--- src/rtl/rv_pkg.sv ---
`default_nettype none
// =============================================================================
// Module   : rv_pkg
// Brief    : Shared RV32I widths, opcode constants and the fetch queue entry type.
// Revision : 1.0 - initial release
// =============================================================================
package rv_pkg;

    localparam int XLEN = 32;
    localparam int ILEN = 32;

    localparam logic [6:0] OPC_RTYPE  = 7'b0110011;
    localparam logic [6:0] OPC_LOAD   = 7'b0000011;
    localparam logic [6:0] OPC_STORE  = 7'b0100011;
    localparam logic [6:0] OPC_BRANCH = 7'b1100011;
    localparam logic [6:0] OPC_OPIMM  = 7'b0010011;

    typedef struct packed {
        logic [XLEN-1:0] pc;
        logic [ILEN-1:0] instr;
    } fetch_entry_t;

    function automatic logic [6:0] opcode_of(input logic [ILEN-1:0] instr);
        return instr[6:0];
    endfunction

endpackage
`default_nettype wire

--- src/rtl/fetch_stage_if.sv ---
`default_nettype none
// =============================================================================
// Module   : fetch_stage_if
// Brief    : Memory handshake, redirect and decode-side signals of the fetch stage.
// Revision : 1.0 - initial release
// =============================================================================
interface fetch_stage_if;
    import rv_pkg::*;

    logic            imem_req;
    logic [XLEN-1:0] imem_addr;
    logic            imem_gnt;
    logic            imem_rvalid;
    logic [ILEN-1:0] imem_rdata;
    logic            branch_taken;
    logic [XLEN-1:0] branch_target;
    logic            id_valid;
    logic            id_ready;
    logic [ILEN-1:0] id_instr;
    logic [XLEN-1:0] id_pc;
    logic [6:0]      id_opcode;

    modport master (
        output imem_req, imem_addr,
        input  imem_gnt, imem_rvalid, imem_rdata,
        input  branch_taken, branch_target,
        output id_valid, id_instr, id_pc, id_opcode,
        input  id_ready
    );

    modport slave (
        input  imem_req, imem_addr,
        output imem_gnt, imem_rvalid, imem_rdata,
        output branch_taken, branch_target,
        input  id_valid, id_instr, id_pc, id_opcode,
        output id_ready
    );

endinterface
`default_nettype wire

--- src/rtl/fetch_queue.sv ---
`default_nettype none
// =============================================================================
// Module   : fetch_queue
// Brief    : In-order DEPTH-entry FIFO of fetched {pc, instr} with synchronous flush.
// Revision : 1.0 - initial release
// =============================================================================
module fetch_queue
    import rv_pkg::*;
#(
    parameter int DEPTH = 2
) (
    input  logic                     clk,
    input  logic                     reset,
    input  logic                     flush,
    input  logic                     push,
    input  fetch_entry_t             push_entry,
    input  logic                     pop,
    output fetch_entry_t             head,
    output logic                     empty,
    output logic [$clog2(DEPTH):0]   count
);

    localparam int AW = $clog2(DEPTH);
    localparam logic [AW:0] c_full = (AW+1)'(DEPTH);

    fetch_entry_t   r_mem [DEPTH];
    logic [AW-1:0]  r_wr_ptr;
    logic [AW-1:0]  r_rd_ptr;
    logic [AW:0]    r_count;
    logic           w_push;
    logic           w_pop;

    assign w_push = push & (r_count != c_full);
    assign w_pop  = pop & (r_count != '0);

    // Storage is not reset; only pointers and occupancy define validity.
    always_ff @(posedge clk) begin
        if (w_push) begin
            r_mem[r_wr_ptr] <= push_entry;
        end
    end

    always_ff @(posedge clk) begin
        if (reset || flush) begin
            r_wr_ptr <= '0;
            r_rd_ptr <= '0;
            r_count  <= '0;
        end else begin
            if (w_push) begin
                r_wr_ptr <= r_wr_ptr + AW'(1);
            end
            if (w_pop) begin
                r_rd_ptr <= r_rd_ptr + AW'(1);
            end
            r_count <= r_count + (AW+1)'(w_push) - (AW+1)'(w_pop);
        end
    end

    assign head  = r_mem[r_rd_ptr];
    assign empty = (r_count == '0);
    assign count = r_count;

endmodule
`default_nettype wire

--- src/rtl/fetch_stage.sv ---
`default_nettype none
// =============================================================================
// Module   : fetch_stage
// Brief    : RV32I fetch stage: PC, credit-limited word fetch, in-order queue to
//            decode, branch redirect with stale-response discard.
//            Optional macro PERF_CNT_EN adds perf_fetched / perf_flushed counters.
// Revision : 1.0 - initial release
// =============================================================================
module fetch_stage
    import rv_pkg::*;
#(
    parameter logic [XLEN-1:0] RESET_PC = 32'h0000_0000,
    parameter int              DEPTH    = 2
) (
    input  logic          clk,
    input  logic          reset,
    fetch_stage_if.master bus
`ifdef PERF_CNT_EN
    ,
    output logic [31:0]   perf_fetched,
    output logic [31:0]   perf_flushed
`endif
);

    localparam int CW = $clog2(DEPTH) + 1;
    localparam logic [CW:0] c_depth = (CW+1)'(DEPTH);

    logic [XLEN-1:0] r_pc;
    logic [XLEN-1:0] r_resp_pc;
    logic [CW-1:0]   r_inflight;
    logic [CW-1:0]   r_discard;

    logic [CW-1:0]   w_count;
    logic            w_empty;
    fetch_entry_t    w_head;
    fetch_entry_t    w_push_entry;
    logic            w_req;
    logic            w_fire;
    logic            w_push;
    logic            w_drop;
    logic            w_pop;
    logic [XLEN-1:0] w_target;

    assign w_target = bus.branch_target & ~32'h3;

    // Credit rule: queued plus outstanding never exceeds the queue size.
    assign w_req  = !reset && !bus.branch_taken &&
                    (({1'b0, w_count} + {1'b0, r_inflight}) < c_depth);
    assign w_fire = w_req & bus.imem_gnt;
    assign w_push = bus.imem_rvalid & !bus.branch_taken & (r_discard == '0);
    assign w_drop = bus.imem_rvalid & !w_push;
    assign w_pop  = !w_empty & bus.id_ready & !bus.branch_taken;

    assign w_push_entry.pc    = r_resp_pc;
    assign w_push_entry.instr = bus.imem_rdata;

    fetch_queue #(
        .DEPTH(DEPTH)
    ) u_queue (
        .clk        (clk),
        .reset      (reset),
        .flush      (bus.branch_taken),
        .push       (w_push),
        .push_entry (w_push_entry),
        .pop        (w_pop),
        .head       (w_head),
        .empty      (w_empty),
        .count      (w_count)
    );

    always_ff @(posedge clk) begin
        if (reset) begin
            r_pc       <= RESET_PC;
            r_resp_pc  <= RESET_PC;
            r_inflight <= '0;
            r_discard  <= '0;
        end else begin
            r_inflight <= r_inflight + CW'(w_fire) - CW'(bus.imem_rvalid);
            if (bus.branch_taken) begin
                r_pc      <= w_target;
                r_resp_pc <= w_target;
                // Everything still outstanding after this cycle belongs to the old path.
                r_discard <= r_inflight - CW'(bus.imem_rvalid);
            end else begin
                if (w_fire) begin
                    r_pc <= r_pc + 32'd4;
                end
                if (w_push) begin
                    r_resp_pc <= r_resp_pc + 32'd4;
                end
                if (bus.imem_rvalid && (r_discard != '0)) begin
                    r_discard <= r_discard - CW'(1);
                end
            end
        end
    end

    assign bus.imem_req  = w_req;
    assign bus.imem_addr = r_pc;
    assign bus.id_valid  = !w_empty;
    assign bus.id_instr  = w_empty ? '0 : w_head.instr;
    assign bus.id_pc     = w_empty ? '0 : w_head.pc;
    assign bus.id_opcode = opcode_of(bus.id_instr);

`ifdef PERF_CNT_EN
    logic [31:0] r_perf_fetched;
    logic [31:0] r_perf_flushed;

    always_ff @(posedge clk) begin
        if (reset) begin
            r_perf_fetched <= '0;
            r_perf_flushed <= '0;
        end else begin
            r_perf_fetched <= r_perf_fetched + 32'(w_pop);
            r_perf_flushed <= r_perf_flushed
                              + (bus.branch_taken ? 32'(w_count) : 32'd0)
                              + 32'(w_drop);
        end
    end

    assign perf_fetched = r_perf_fetched;
    assign perf_flushed = r_perf_flushed;
`endif

endmodule
`default_nettype wire

--- src/flat_wrapper.sv ---
// flat-port wrapper written by rule: the top's interface ports become plain ports
module fetch_stage_flat import rv_pkg::*;
#(
    parameter logic [XLEN-1:0] RESET_PC = 32'h0000_0000,
    parameter int              DEPTH    = 2
)
  (clk, reset, bus_imem_req, bus_imem_addr, bus_imem_gnt, bus_imem_rvalid, bus_imem_rdata, bus_branch_taken, bus_branch_target, bus_id_valid, bus_id_instr, bus_id_pc, bus_id_opcode, bus_id_ready);
  fetch_stage_if bus_i ();
  input  logic clk;
  input  logic reset;
  output wire logic [$bits(bus_i.imem_req)-1:0] bus_imem_req;
  output wire logic [$bits(bus_i.imem_addr)-1:0] bus_imem_addr;
  input wire logic [$bits(bus_i.imem_gnt)-1:0] bus_imem_gnt;
  input wire logic [$bits(bus_i.imem_rvalid)-1:0] bus_imem_rvalid;
  input wire logic [$bits(bus_i.imem_rdata)-1:0] bus_imem_rdata;
  input wire logic [$bits(bus_i.branch_taken)-1:0] bus_branch_taken;
  input wire logic [$bits(bus_i.branch_target)-1:0] bus_branch_target;
  output wire logic [$bits(bus_i.id_valid)-1:0] bus_id_valid;
  output wire logic [$bits(bus_i.id_instr)-1:0] bus_id_instr;
  output wire logic [$bits(bus_i.id_pc)-1:0] bus_id_pc;
  output wire logic [$bits(bus_i.id_opcode)-1:0] bus_id_opcode;
  input wire logic [$bits(bus_i.id_ready)-1:0] bus_id_ready;
  assign bus_imem_req = bus_i.imem_req;
  assign bus_imem_addr = bus_i.imem_addr;
  assign bus_i.imem_gnt = bus_imem_gnt;
  assign bus_i.imem_rvalid = bus_imem_rvalid;
  assign bus_i.imem_rdata = bus_imem_rdata;
  assign bus_i.branch_taken = bus_branch_taken;
  assign bus_i.branch_target = bus_branch_target;
  assign bus_id_valid = bus_i.id_valid;
  assign bus_id_instr = bus_i.id_instr;
  assign bus_id_pc = bus_i.id_pc;
  assign bus_id_opcode = bus_i.id_opcode;
  assign bus_i.id_ready = bus_id_ready;
  fetch_stage #(.RESET_PC(RESET_PC), .DEPTH(DEPTH)) u_core (.clk(clk), .reset(reset), .bus(bus_i));
endmodule
--- config.mk ---
export PLATFORM = ihp-sg13g2
export DESIGN_NAME = fetch_stage_flat
export DESIGN_NICKNAME = d
export VERILOG_FILES = /design/src/rtl/rv_pkg.sv /design/src/rtl/fetch_stage_if.sv /design/src/rtl/fetch_queue.sv /design/src/rtl/fetch_stage.sv /design/src/flat_wrapper.sv
export SDC_FILE = /design/constraint.sdc
export NUM_CORES = 1
export LEC_CHECK = 0
export BUFFER_PORTS_ARGS = -buffer_cell sg13g2_buf_2
export CAP_MARGIN = 20
export CORE_MARGIN = 18
export CORE_UTILIZATION = 30
export DETAILED_ROUTE_END_ITERATION = 7
export PLACE_DENSITY = 0.45
export SYNTH_ARGS = -nofsm -noshare
export SYNTH_HDL_FRONTEND = slang
export SYNTH_HIERARCHICAL = 1
export SYNTH_SLANG_ARGS = --single-unit
--- constraint.sdc ---
create_clock -name clk -period 5.1 [get_ports clk]
set_input_delay 1.02 -clock clk [delete_from_list [all_inputs] [get_ports clk]]
set_output_delay 1.02 -clock clk [all_outputs]
set_load 0.01 [all_outputs]
==> flow_summary.toml, run 1 <==
[floorplan]
dieArea_um2 = 81430
tap_cells = 0
fp.coreArea_um2 = 61210
ioPinCount = 175
die_x_um = 285.4
die_y_um = 285.4
initial_core_util_pct = 30.48
fp-row-count = 65

[global_route]
grt_max_degree = 17
grt_util_all_layers_pct = 5.979
grt_pass1_wl_um = 55740
antenna_found_initial = 0
overflow = 0
grt_pass1_vias = 7992

[timing]
fanout_violations = 1
grt_setup_unrepaired = "false"
fin_setup_tns_ns = 0
setup_viol = 0
finClkSkew_ns = 0.009359
worst_pin_slew_ns = 0.4715
maxSlewHeadroom_pct = 81.20
fmax_ghz = 0.3329
fin_crit_ns = 3.004
timing.final.max_slew_violations = 0
finalCritPeriodShare_pct = 58.89
holdWs_ns = 0.3141
worst_slack_ns = 2.096
hold_viol_final = 0

[worst_setup_path]
critical_path.startpoint_type = "flip-flop"
cp_common_cell = "buf_1"
worstReg2RegStart = "u_core/r_discard[0]$_SDFFE_PP0P_"
ff2ff_setup_slack_ns = 2.86
path_delay_family = "buffers and inverters"
cp-end-kind = "output pin"
crit_path_max_incr_delay_ns = 0.32
r2r_end = "u_core/u_queue/r_mem[1][29]$_DFFE_PP_"
path_max_fanout = 8
critPathBufInv = 4
arrival_ns = 1.98
worstPathRequired_ns = 4.08
worstRegToRegCells = 7
cp_slowest_cell = "dfrbpq_1"
critical_path_class = "reg -> out"
cp_cell_sequence = "buf_1 -> buf_1 -> buf_1 -> mux2_1 -> nor2b_1 -> buf_2"

[cts]
cts_buffers = 49
cts_hold_buf = 0
clk_pin_slew_ns = 0.03
cts_resized = 0
clk_path_buf_depth = 3
clock-sinks = 197
clk_latency_ns = 0.38
cts_setup_buffers = 0
htree_levels = 5
clock-root-buffer = "buf_8"
cts_tree = "built"

[synthesis]
synth_seq_area_share_pct = 51.74
synthCells = 910
synth_area_leaders = "dfrbpq_1, mux2_1, nor2b_1, a21oi_1, o21ai_1"
syn_avg_cell_area_um2 = 20.50
syn_area_um2 = 18650
synth_cell_types = 36
synth_top_area_cell = "dfrbpq_1"
yosysTopAreaCellShare_pct = 51.74
ys_warn_count = 5
ys_ff_latch = 197
ys.flop_type = "dfrbpq_1"

[drt]
drt-metal2-wl_um = 17650
wl_metal4_um = 103
routed-wl-metal3_um = 19280
post-route-drc-count = 0
wire_per_inst_um = 27.70
drt-total-wl_um = 37030
highest_layer = "Metal4"
antenna_left = 0
dr.first_iter.drc_count = 194
dr.pass1.iters = 4
vias = 7257
drt-vias-per-instance = 5.428

[placed_design]
port-buffer-count = 170
pre_cts_ws_ns = 1.877
hpwlAfterDp_um = 29100
place.gp.congestion = 0.5188
place_area_um2 = 21130

[run_status]
violations = "max-fanout violations"
status = "complete, but fails checks"

[hold_path]
holdCritStartpoint = "u_core/u_queue/r_mem[0][42]$_DFFE_PP_"
hold_end = "u_core/u_queue/r_mem[0][42]$_DFFE_PP_"
worstHoldPathType = "reg -> reg"
whs_path_depth = 1

[finish]
fill_cells = 3883
drive_gt1_share_pct = 17.20
diodes = 0
multi_input_area_um2 = 7804
fin_area_um2 = 22660
areaGrowthSynthToFinish_pct = 21.50
seq_area_um2 = 9651
fin_nets = 1404

[power_and_ir_drop]
p_total_mw = 4.316
vdd.ir_drop.worst_mv = 1.772
cellPowerDensity_nw_per_um2 = 190.5
leakagePower_nw = 2526

[job]
max-cap-violations = 0
power by group:
group	switching, mW	internal [mW]
Sequential	0.0880	2.40
Clock	0.485	0.934
Combinational	0.148	0.263
Total	0.721	3.59
cell usage in the layout (no fill, tap or decap):
cell / synthesis / layout
mux2_2: 4 / 4
nor2_1: 24 / 24
tielo: 1 / 6
nand3b_1: 4 / 4
nand2b_1: 5 / 5
buf_2: 12 / 170
and4_1: 4 / 4
nand2_1: 33 / 33
dfrbpq_1: 197 / 197
or2_1: 7 / 7
nand2b_2: 2 / 2
a221oi_1: 3 / 3
or4_1: 5 / 5
inv_1: 15 / 20
nor3_2: 1 / 1
nor4_1: 11 / 11
xnor2_1: 22 / 22
a22oi_1: 11 / 11
xor2_1: 13 / 13
o21ai_1: 40 / 40
nor3_1: 19 / 19
mux2_1: 197 / 197
nand4_1: 20 / 20
nor4_2: 4 / 4
and2_1: 17 / 17
a21o_1: 3 / 3
nor2b_1: 74 / 74
buf_16: 7 / 16
and3_1: 11 / 11
nand3_1: 26 / 26
buf_1: 40 / 80
tiehi: 2 / 197
or3_1: 1 / 1
buf_8: 13 / 33
a21oi_1: 57 / 57
final cells by class:
cell class	count	area share, %
Clock buffer	49	6.637
Clock inverter	5	0.1201
Inverter	15	0.3603
Multi-Input combinational cell	618	34.43
Sequential cell	197	42.58
Tie cell	203	6.501
Timing Repair Buffer	250	9.367
metrics by stage:
step           cells  util, %
2_1_floorplan   1110        -
3_3_place_gp    1283    34.53
3_5_place_dp    1283    34.53
4_1_cts         1337    37.03
5_1_grt         1337    37.03
6_report        1337    37.03
worst register-to-register path, stage delays in order (launching register included):
cell,delay (ns)
dfrbpq_1,0.18
nand2b_2,0.18
nor3_1,0.41
nand3_1,0.45
buf_1,0.26
buf_1,0.22
buf_1,0.24
mux2_1,0.18
synthesized netlist by cell type (2+ instances only):
library cell and number:
xnor2_1 22, mux2_2 4, buf_16 7, nor4_1 11, nor2b_1 74, o21ai_1 40, nand2b_2 2, buf_2 12
or2_1 7, and2_1 17, nand3_1 26, nand2b_1 5, a22oi_1 11, xor2_1 13, a21oi_1 57, nand3b_1 4
buf_8 13, dfrbpq_1 197, nor2_1 24, mux2_1 197, nand4_1 20, a21o_1 3, a221oi_1 3, buf_1 40
or4_1 5, nand2_1 33, nor3_1 19, nor4_2 4, inv_1 15, and3_1 11, and4_1 4, tiehi 2
buf_4 5
sequential cells by signal (all words and copies together) (netlist names), named ones only:
name,cells
u_core/u_queue/r_wr_ptr,1
u_core/u_queue/r_mem,128
u_core/u_queue/r_rd_ptr,1
u_core/r_inflight,2
u_core/r_discard,2
u_core/bus.imem_addr,30
u_core/r_resp_pc,30
u_core/u_queue/count,2
logic make-up after synthesis:
kind of cell / after synthesis / synth area share (%)
buffers and inverters: 92 / 6.313
XOR/XNOR: 35 / 2.724
AO/OA/AOI/OAI: 114 / 5.795
other: 3 / 0.1167
flip-flops: 197 / 51.74
AND/OR/NAND/NOR: 268 / 13.72
multiplexers: 201 / 19.59
metal layers:
metal / vias to the layer above / GRT usage [%]
Metal1: 3986 / -
Metal2: 3247 / 12.76
Metal3: 24 / 11.24
Metal4: 0 / 0
Metal5: - / 0
how the worst max path moves through the flow:
stage                                       start                               endpoint  slack (ns)  cells after the start
2_1_floorplan                    bus_branch_taken  u_core/u_queue/r_mem[0][34]$_DFFE_PP_        2.75                     10
3_3_place_gp                      bus_imem_rvalid  u_core/u_queue/r_mem[1][23]$_DFFE_PP_        1.95                      8
3_5_place_dp                      bus_imem_rvalid  u_core/u_queue/r_mem[1][29]$_DFFE_PP_        1.88                      8
4_1_cts        u_core/u_queue/count[1]$_SDFF_PP0_                       bus_id_instr[23]        1.98                      8
5_1_grt        u_core/u_queue/count[1]$_SDFF_PP0_                       bus_id_instr[23]        1.74                      8
6_report                                flip-flop                       bus_id_opcode[6]        2.10                      6
Power figures use the tool's default switching activity.
==> run 2, diff against run 1 <==
==> constraint.sdc (replaced) <==
create_clock -name clk -period 2.9 [get_ports clk]
set_input_delay 0.58 -clock clk [delete_from_list [all_inputs] [get_ports clk]]
set_output_delay 0.58 -clock clk [all_outputs]
set_load 0.01 [all_outputs]
==> run 2 against run 1 <==
Compared with the run above: highest routed layer unchanged; the flow still finishes with violations (max-fanout violations); critical path type unchanged; first-iteration DRC count grew 21%; combinational power grew 76%; largest power group unchanged; clock skew is essentially flat; clock power grew 76%; cell count grew 0.82%; worst setup slack lost 1.6 ns; count of clock-buffer cells in the layout is the same; utilization grew 0.15 points; via count shrank 0.76%; critical path depth is the same; hold slack is essentially flat; largest cell class unchanged; cell area grew 0.41%.
==> flow_summary.toml, run 2 (same netlist as run 1, synthesis figures left out) <==
[run_status]
status = "complete, but fails checks"
violations = "max-fanout violations"

[drt]
wire_per_inst_um = 27.62
antenna_left = 0
post-route-drc-count = 0
drt-total-wl_um = 37230
drt-vias-per-instance = 5.343
dr.pass1.iters = 4
vias = 7202
dr.first_iter.drc_count = 235

[placed_design]
placed_cells = 1294
hpwlAfterDp_um = 29430
port-buffer-count = 170
place.gp.congestion = 0.5173
pre_cts_ws_ns = 0.7222

[worst_setup_path]
path_max_fanout = 8
critPathLaunch = "u_core/u_queue/count[1]$_SDFF_PP0_"
arrival_ns = 1.79
critical_path.startpoint_type = "flip-flop"
worstReg2RegStart = "u_core/r_resp_pc[13]$_SDFFE_PP0P_"
worstPathRequired_ns = 2.32
critical_path_class = "reg -> out"
cp-end-kind = "output pin"

[floorplan]
dieArea_um2 = 81430
initial_core_util_pct = 30.48
fp-row-count = 65
die_x_um = 285.4
ioPinCount = 175
fp.coreArea_um2 = 61210
tap_cells = 0
die_y_um = 285.4

[timing]
grt_setup_unrepaired = "false"
fmax_ghz = 0.4227
fin_crit_ns = 2.366
timing.final.max_slew_violations = 0
finClkSkew_ns = 0.009516
setup_viol = 0
maxSlewHeadroom_pct = 80.61
finalCritPeriodShare_pct = 81.58
hold_viol_final = 0
worst_slack_ns = 0.5341
fanout_violations = 1
worst_pin_slew_ns = 0.4862
fin_setup_tns_ns = 0

[finish]
final-instance-count-excl-fill = 1348
areaGrowthSynthToFinish_pct = 21.99
diodes = 0
largest_reg_flops = 128
top_register = "u_core/u_queue/r_mem"
mostFrequentLayoutCells = "mux2_1, dfrbpq_1, tiehi"
fin_nets = 1415
drive_gt1_share_pct = 17.36

[hold_path]
worstHoldPathType = "reg -> reg"
holdCritStartpoint = "u_core/u_queue/r_mem[1][59]$_DFFE_PP_"

[cts]
clock-sinks = 197
cts_setup_buffers = 0
clk_path_buf_depth = 3
clk_latency_ns = 0.38
cts_buffers = 49
cts_tree = "built"
clock-root-buffer = "buf_8"
cts_resized = 0
clk_pin_slew_ns = 0.03
htree_levels = 5
cts_hold_buf = 0

[global_route]
overflow = 0
grt_max_degree = 17
grt_pass1_wl_um = 56120
antenna_found_initial = 0
grt_util_all_layers_pct = 6.029
grt_pass1_vias = 8067

[job]
max-cap-violations = 0

[power_and_ir_drop]
vdd.ir_drop.worst_mv = 2.927
leakagePower_nw = 2523
cellPowerDensity_nw_per_um2 = 333.8
p_total_mw = 7.597
run 2: cell count changes in the layout (fill, tap and decap cells not counted), sizes merged:
cell and delta:
buf +11
run 2: path summary, 6_finish.rpt:
| check | end | slack (ns) | depth (start not counted) |
|---|---|---|---|
| worst min-delay path | u_core/u_queue/r_mem[1][59]$_DFFE_PP_ | 0.31 | 1 |
| worst min register to register | u_core/u_queue/r_mem[1][59]$_DFFE_PP_ | 0.31 | 1 |
| worst max register to register | u_core/r_resp_pc[30]$_SDFFE_PP0P_ | 1.17 | 6 |
| worst max-delay path | bus_id_instr[23] | 0.53 | 6 |
run 2: stage by stage:
stage	hold WS (ns)	area [um^2]	util (%)
floorplan	0.2986	20110	-
global placement	0.3083	21220	34.68
detailed placement	0.3094	21220	34.68
CTS	0.3184	22760	37.18
global route	0.3236	22760	37.18
finish	0.3145	22760	37.18
run 2: critical path: stages (launching register included):
cell and delay, ns:
dfrbpq_1 0.27, nor2_1 0.43, buf_1 0.28, buf_1 0.12, buf_1 0.15, nor2b_1 0.06, buf_2 0.09
run 2: power breakdown:
group | internal (mW) | switching, mW | total, mW
logic | 0.465 | 0.259 | 0.724
registers | 4.21 | 0.158 | 4.37
clock network | 1.64 | 0.856 | 2.50
run 2: layout make-up:
class	count	area (um^2)
repair buffers	261	2215
fillers	3871	38450
tie cells	203	1473
flip-flops and latches	197	9651
clock buffers	49	1504
multi-input cells	618	7804
inverters	15	81.65
clock inverters	5	27.22
run 2: routing by layer:
layer	track usage, %	wire, um	vias to the layer above
Metal1	-	-	4012
Metal2	12.82	18030	3170
Metal3	11.37	19120	20
Metal4	0	92	0
Metal5	0	0	-
==> run 3, diff against run 2 <==
--- a/config.mk
+++ b/config.mk
@@ -10,7 +10,7 @@
 export CORE_MARGIN = 18
 export CORE_UTILIZATION = 30
 export DETAILED_ROUTE_END_ITERATION = 7
-export PLACE_DENSITY = 0.45
+export PLACE_DENSITY = 0.47
 export SYNTH_ARGS = -nofsm -noshare
 export SYNTH_HDL_FRONTEND = slang
 export SYNTH_HIERARCHICAL = 1
==> constraint.sdc (replaced) <==
create_clock -name clk -period 2.14 [get_ports clk]
set_input_delay 0.428 -clock clk [delete_from_list [all_inputs] [get_ports clk]]
set_output_delay 0.428 -clock clk [all_outputs]
set_load 0.01 [all_outputs]
==> run 3 against run 2 <==
Compared with the run above: the run still ends with max-fanout violations unresolved; count of clock-buffer cells in the layout unchanged; non-clock buffer count up 7; utilization is 0.23 points higher; cell area increased by 0.63%; die area unchanged; sequential power rose by 35%; via count rose by 2.2%.
==> flow_summary.toml, run 3 (same netlist as run 1, synthesis figures left out) <==
[drt]
vias = 7358
dr.first_iter.drc_count = 221
dr.pass1.iters = 4
drt-vias-per-instance = 5.430
drt-total-wl_um = 37550
wire_per_inst_um = 27.71
antenna_left = 0
post-route-drc-count = 0

[timing]
fanout_violations = 1
worst_slack_ns = 0.2014
finClkSkew_ns = 0.01745
fin_crit_ns = 1.939
hold_viol_final = 0
setup_viol = 0
fin_setup_tns_ns = 0
fmax_ghz = 0.5158
grt_setup_unrepaired = "false"
timing.final.max_slew_violations = 0
maxSlewHeadroom_pct = 82.66
worst_pin_slew_ns = 0.4349
finalCritPeriodShare_pct = 90.59
holdWs_ns = 0.2345

[global_route]
grt_util_all_layers_pct = 6.057
grt_max_degree = 17
overflow = 0
antenna_found_initial = 0
grt_pass1_vias = 8089
grt_pass1_wl_um = 56560

[worst_setup_path]
critPathBufInv = 3
cp_common_cell = "buf_2"
cp_slowest_cell = "dfrbpq_1"
arrival_ns = 1.51
cp_cell_sequence = "buf_2 -> buf_1 -> mux2_1 -> nor2b_1 -> buf_2"
critical_path.startpoint_type = "flip-flop"
worstReg2RegStart = "u_core/bus.imem_addr[2]$_SDFFE_PP0P_"
worstPathRequired_ns = 1.71
critical_path_class = "reg -> out"
path_delay_family = "buffers and inverters"
cp-end-kind = "output pin"
path_max_fanout = 8
crit_path_max_incr_delay_ns = 0.28

[finish]
fin_nets = 1422
diodes = 0
fill_cells = 3875
areaGrowthSynthToFinish_pct = 22.76
drive_gt1_share_pct = 18.45
mostFrequentLayoutCells = "mux2_1, dfrbpq_1, tiehi"
post-route-util_pct = 37.41
top_register = "u_core/u_queue/r_mem"
largest_reg_flops = 128

[floorplan]
tap_cells = 0
fp.coreArea_um2 = 61210
ioPinCount = 175
dieArea_um2 = 81430
die_y_um = 285.4
die_x_um = 285.4
fp-row-count = 65
initial_core_util_pct = 30.48

[job]
max-cap-violations = 0

[power_and_ir_drop]
cellPowerDensity_nw_per_um2 = 450.1
p_total_mw = 10.31
vdd.ir_drop.worst_mv = 5.221
leakagePower_nw = 2513

[run_status]
violations = "max-fanout violations"
status = "complete, but fails checks"

[placed_design]
port-buffer-count = 170
place.gp.congestion = 0.5158
pre_cts_ws_ns = 0.2547
hpwlAfterDp_um = 29760

[cts]
cts_hold_buf = 0
clock-sinks = 197
cts_tree = "built"
clk_pin_slew_ns = 0.03
cts_buffers = 49
htree_levels = 5
clk_latency_ns = 0.38
cts_setup_buffers = 0
clock-root-buffer = "buf_8"
clk_path_buf_depth = 3

[hold_path]
worstHoldPathType = "in -> reg"
holdCritStartpoint = "reset"
-- run 3: changes by cell type in the layout (fill, tap and decap cells not counted) --
cell / before / now
nor2_2: 0 / 1
buf_2: 173 / 180
buf_8: 33 / 35
buf_1: 87 / 79
buf_4: 1 / 7
nor2_1: 24 / 23
-- run 3: report_power, final --
group | internal, mW | switching (mW)
sequential | 5.71 | 0.214
combinational | 0.637 | 0.352
clock | 2.23 | 1.16
total | 8.57 | 1.73
-- run 3: metal layers --
layer	routed length (um)	track usage (%)	up-vias
Metal3	19210	11.24	51
Metal4	279	0	0
Metal1	-	-	4037
Metal5	0	0	-
Metal2	18060	13.11	3270
-- run 3: area by class of cell --
type,count,area (um^2),area share [%]
Timing Repair Buffer,268,2355,10.28
Sequential cell,197,9651,42.14
Inverter,15,81.65,0.3565
Tie cell,203,1473,6.434
Multi-Input combinational cell,618,7807,34.09
Clock inverter,5,27.22,0.1188
Clock buffer,49,1504,6.568
-- run 3: final timing paths --
| kind | endpoint | slack, ns | cells after the start |
|---|---|---|---|
| setup / recovery | bus_id_instr[18] | 0.20 | 5 |
| hold / removal | u_core/bus.imem_addr[29]$_SDFFE_PP0P_ | 0.23 | 2 |
| setup reg to reg | u_core/bus.imem_addr[21]$_SDFFE_PP0P_ | 0.45 | 7 |
| hold reg to reg | u_core/u_queue/r_mem[0][40]$_DFFE_PP_ | 0.31 | 1 |
-- run 3: metrics by stage --
stage,cells,cell area [um^2]
5_1_grt,1355,22900
4_1_cts,1355,22900
2_1_floorplan,1110,20110
3_3_place_gp,1301,21360
3_5_place_dp,1301,21360
6_report,1355,22900
-- run 3: what timing repair did --
item,4_1_cts,5_1_grt
endpoints found under the setup margin,32,0
gates resized for setup,1,0
hold endpoints to repair,0,0
-- run 3: worst register-to-register path, stage delays in order (launching register included) --
cell,delay [ns]
dfrbpq_1,0.25
nand3_1,0.21
nor4_2,0.44
buf_8,0.19
buf_1,0.09
nand4_1,0.15
mux2_1,0.16
a21oi_1,0.07
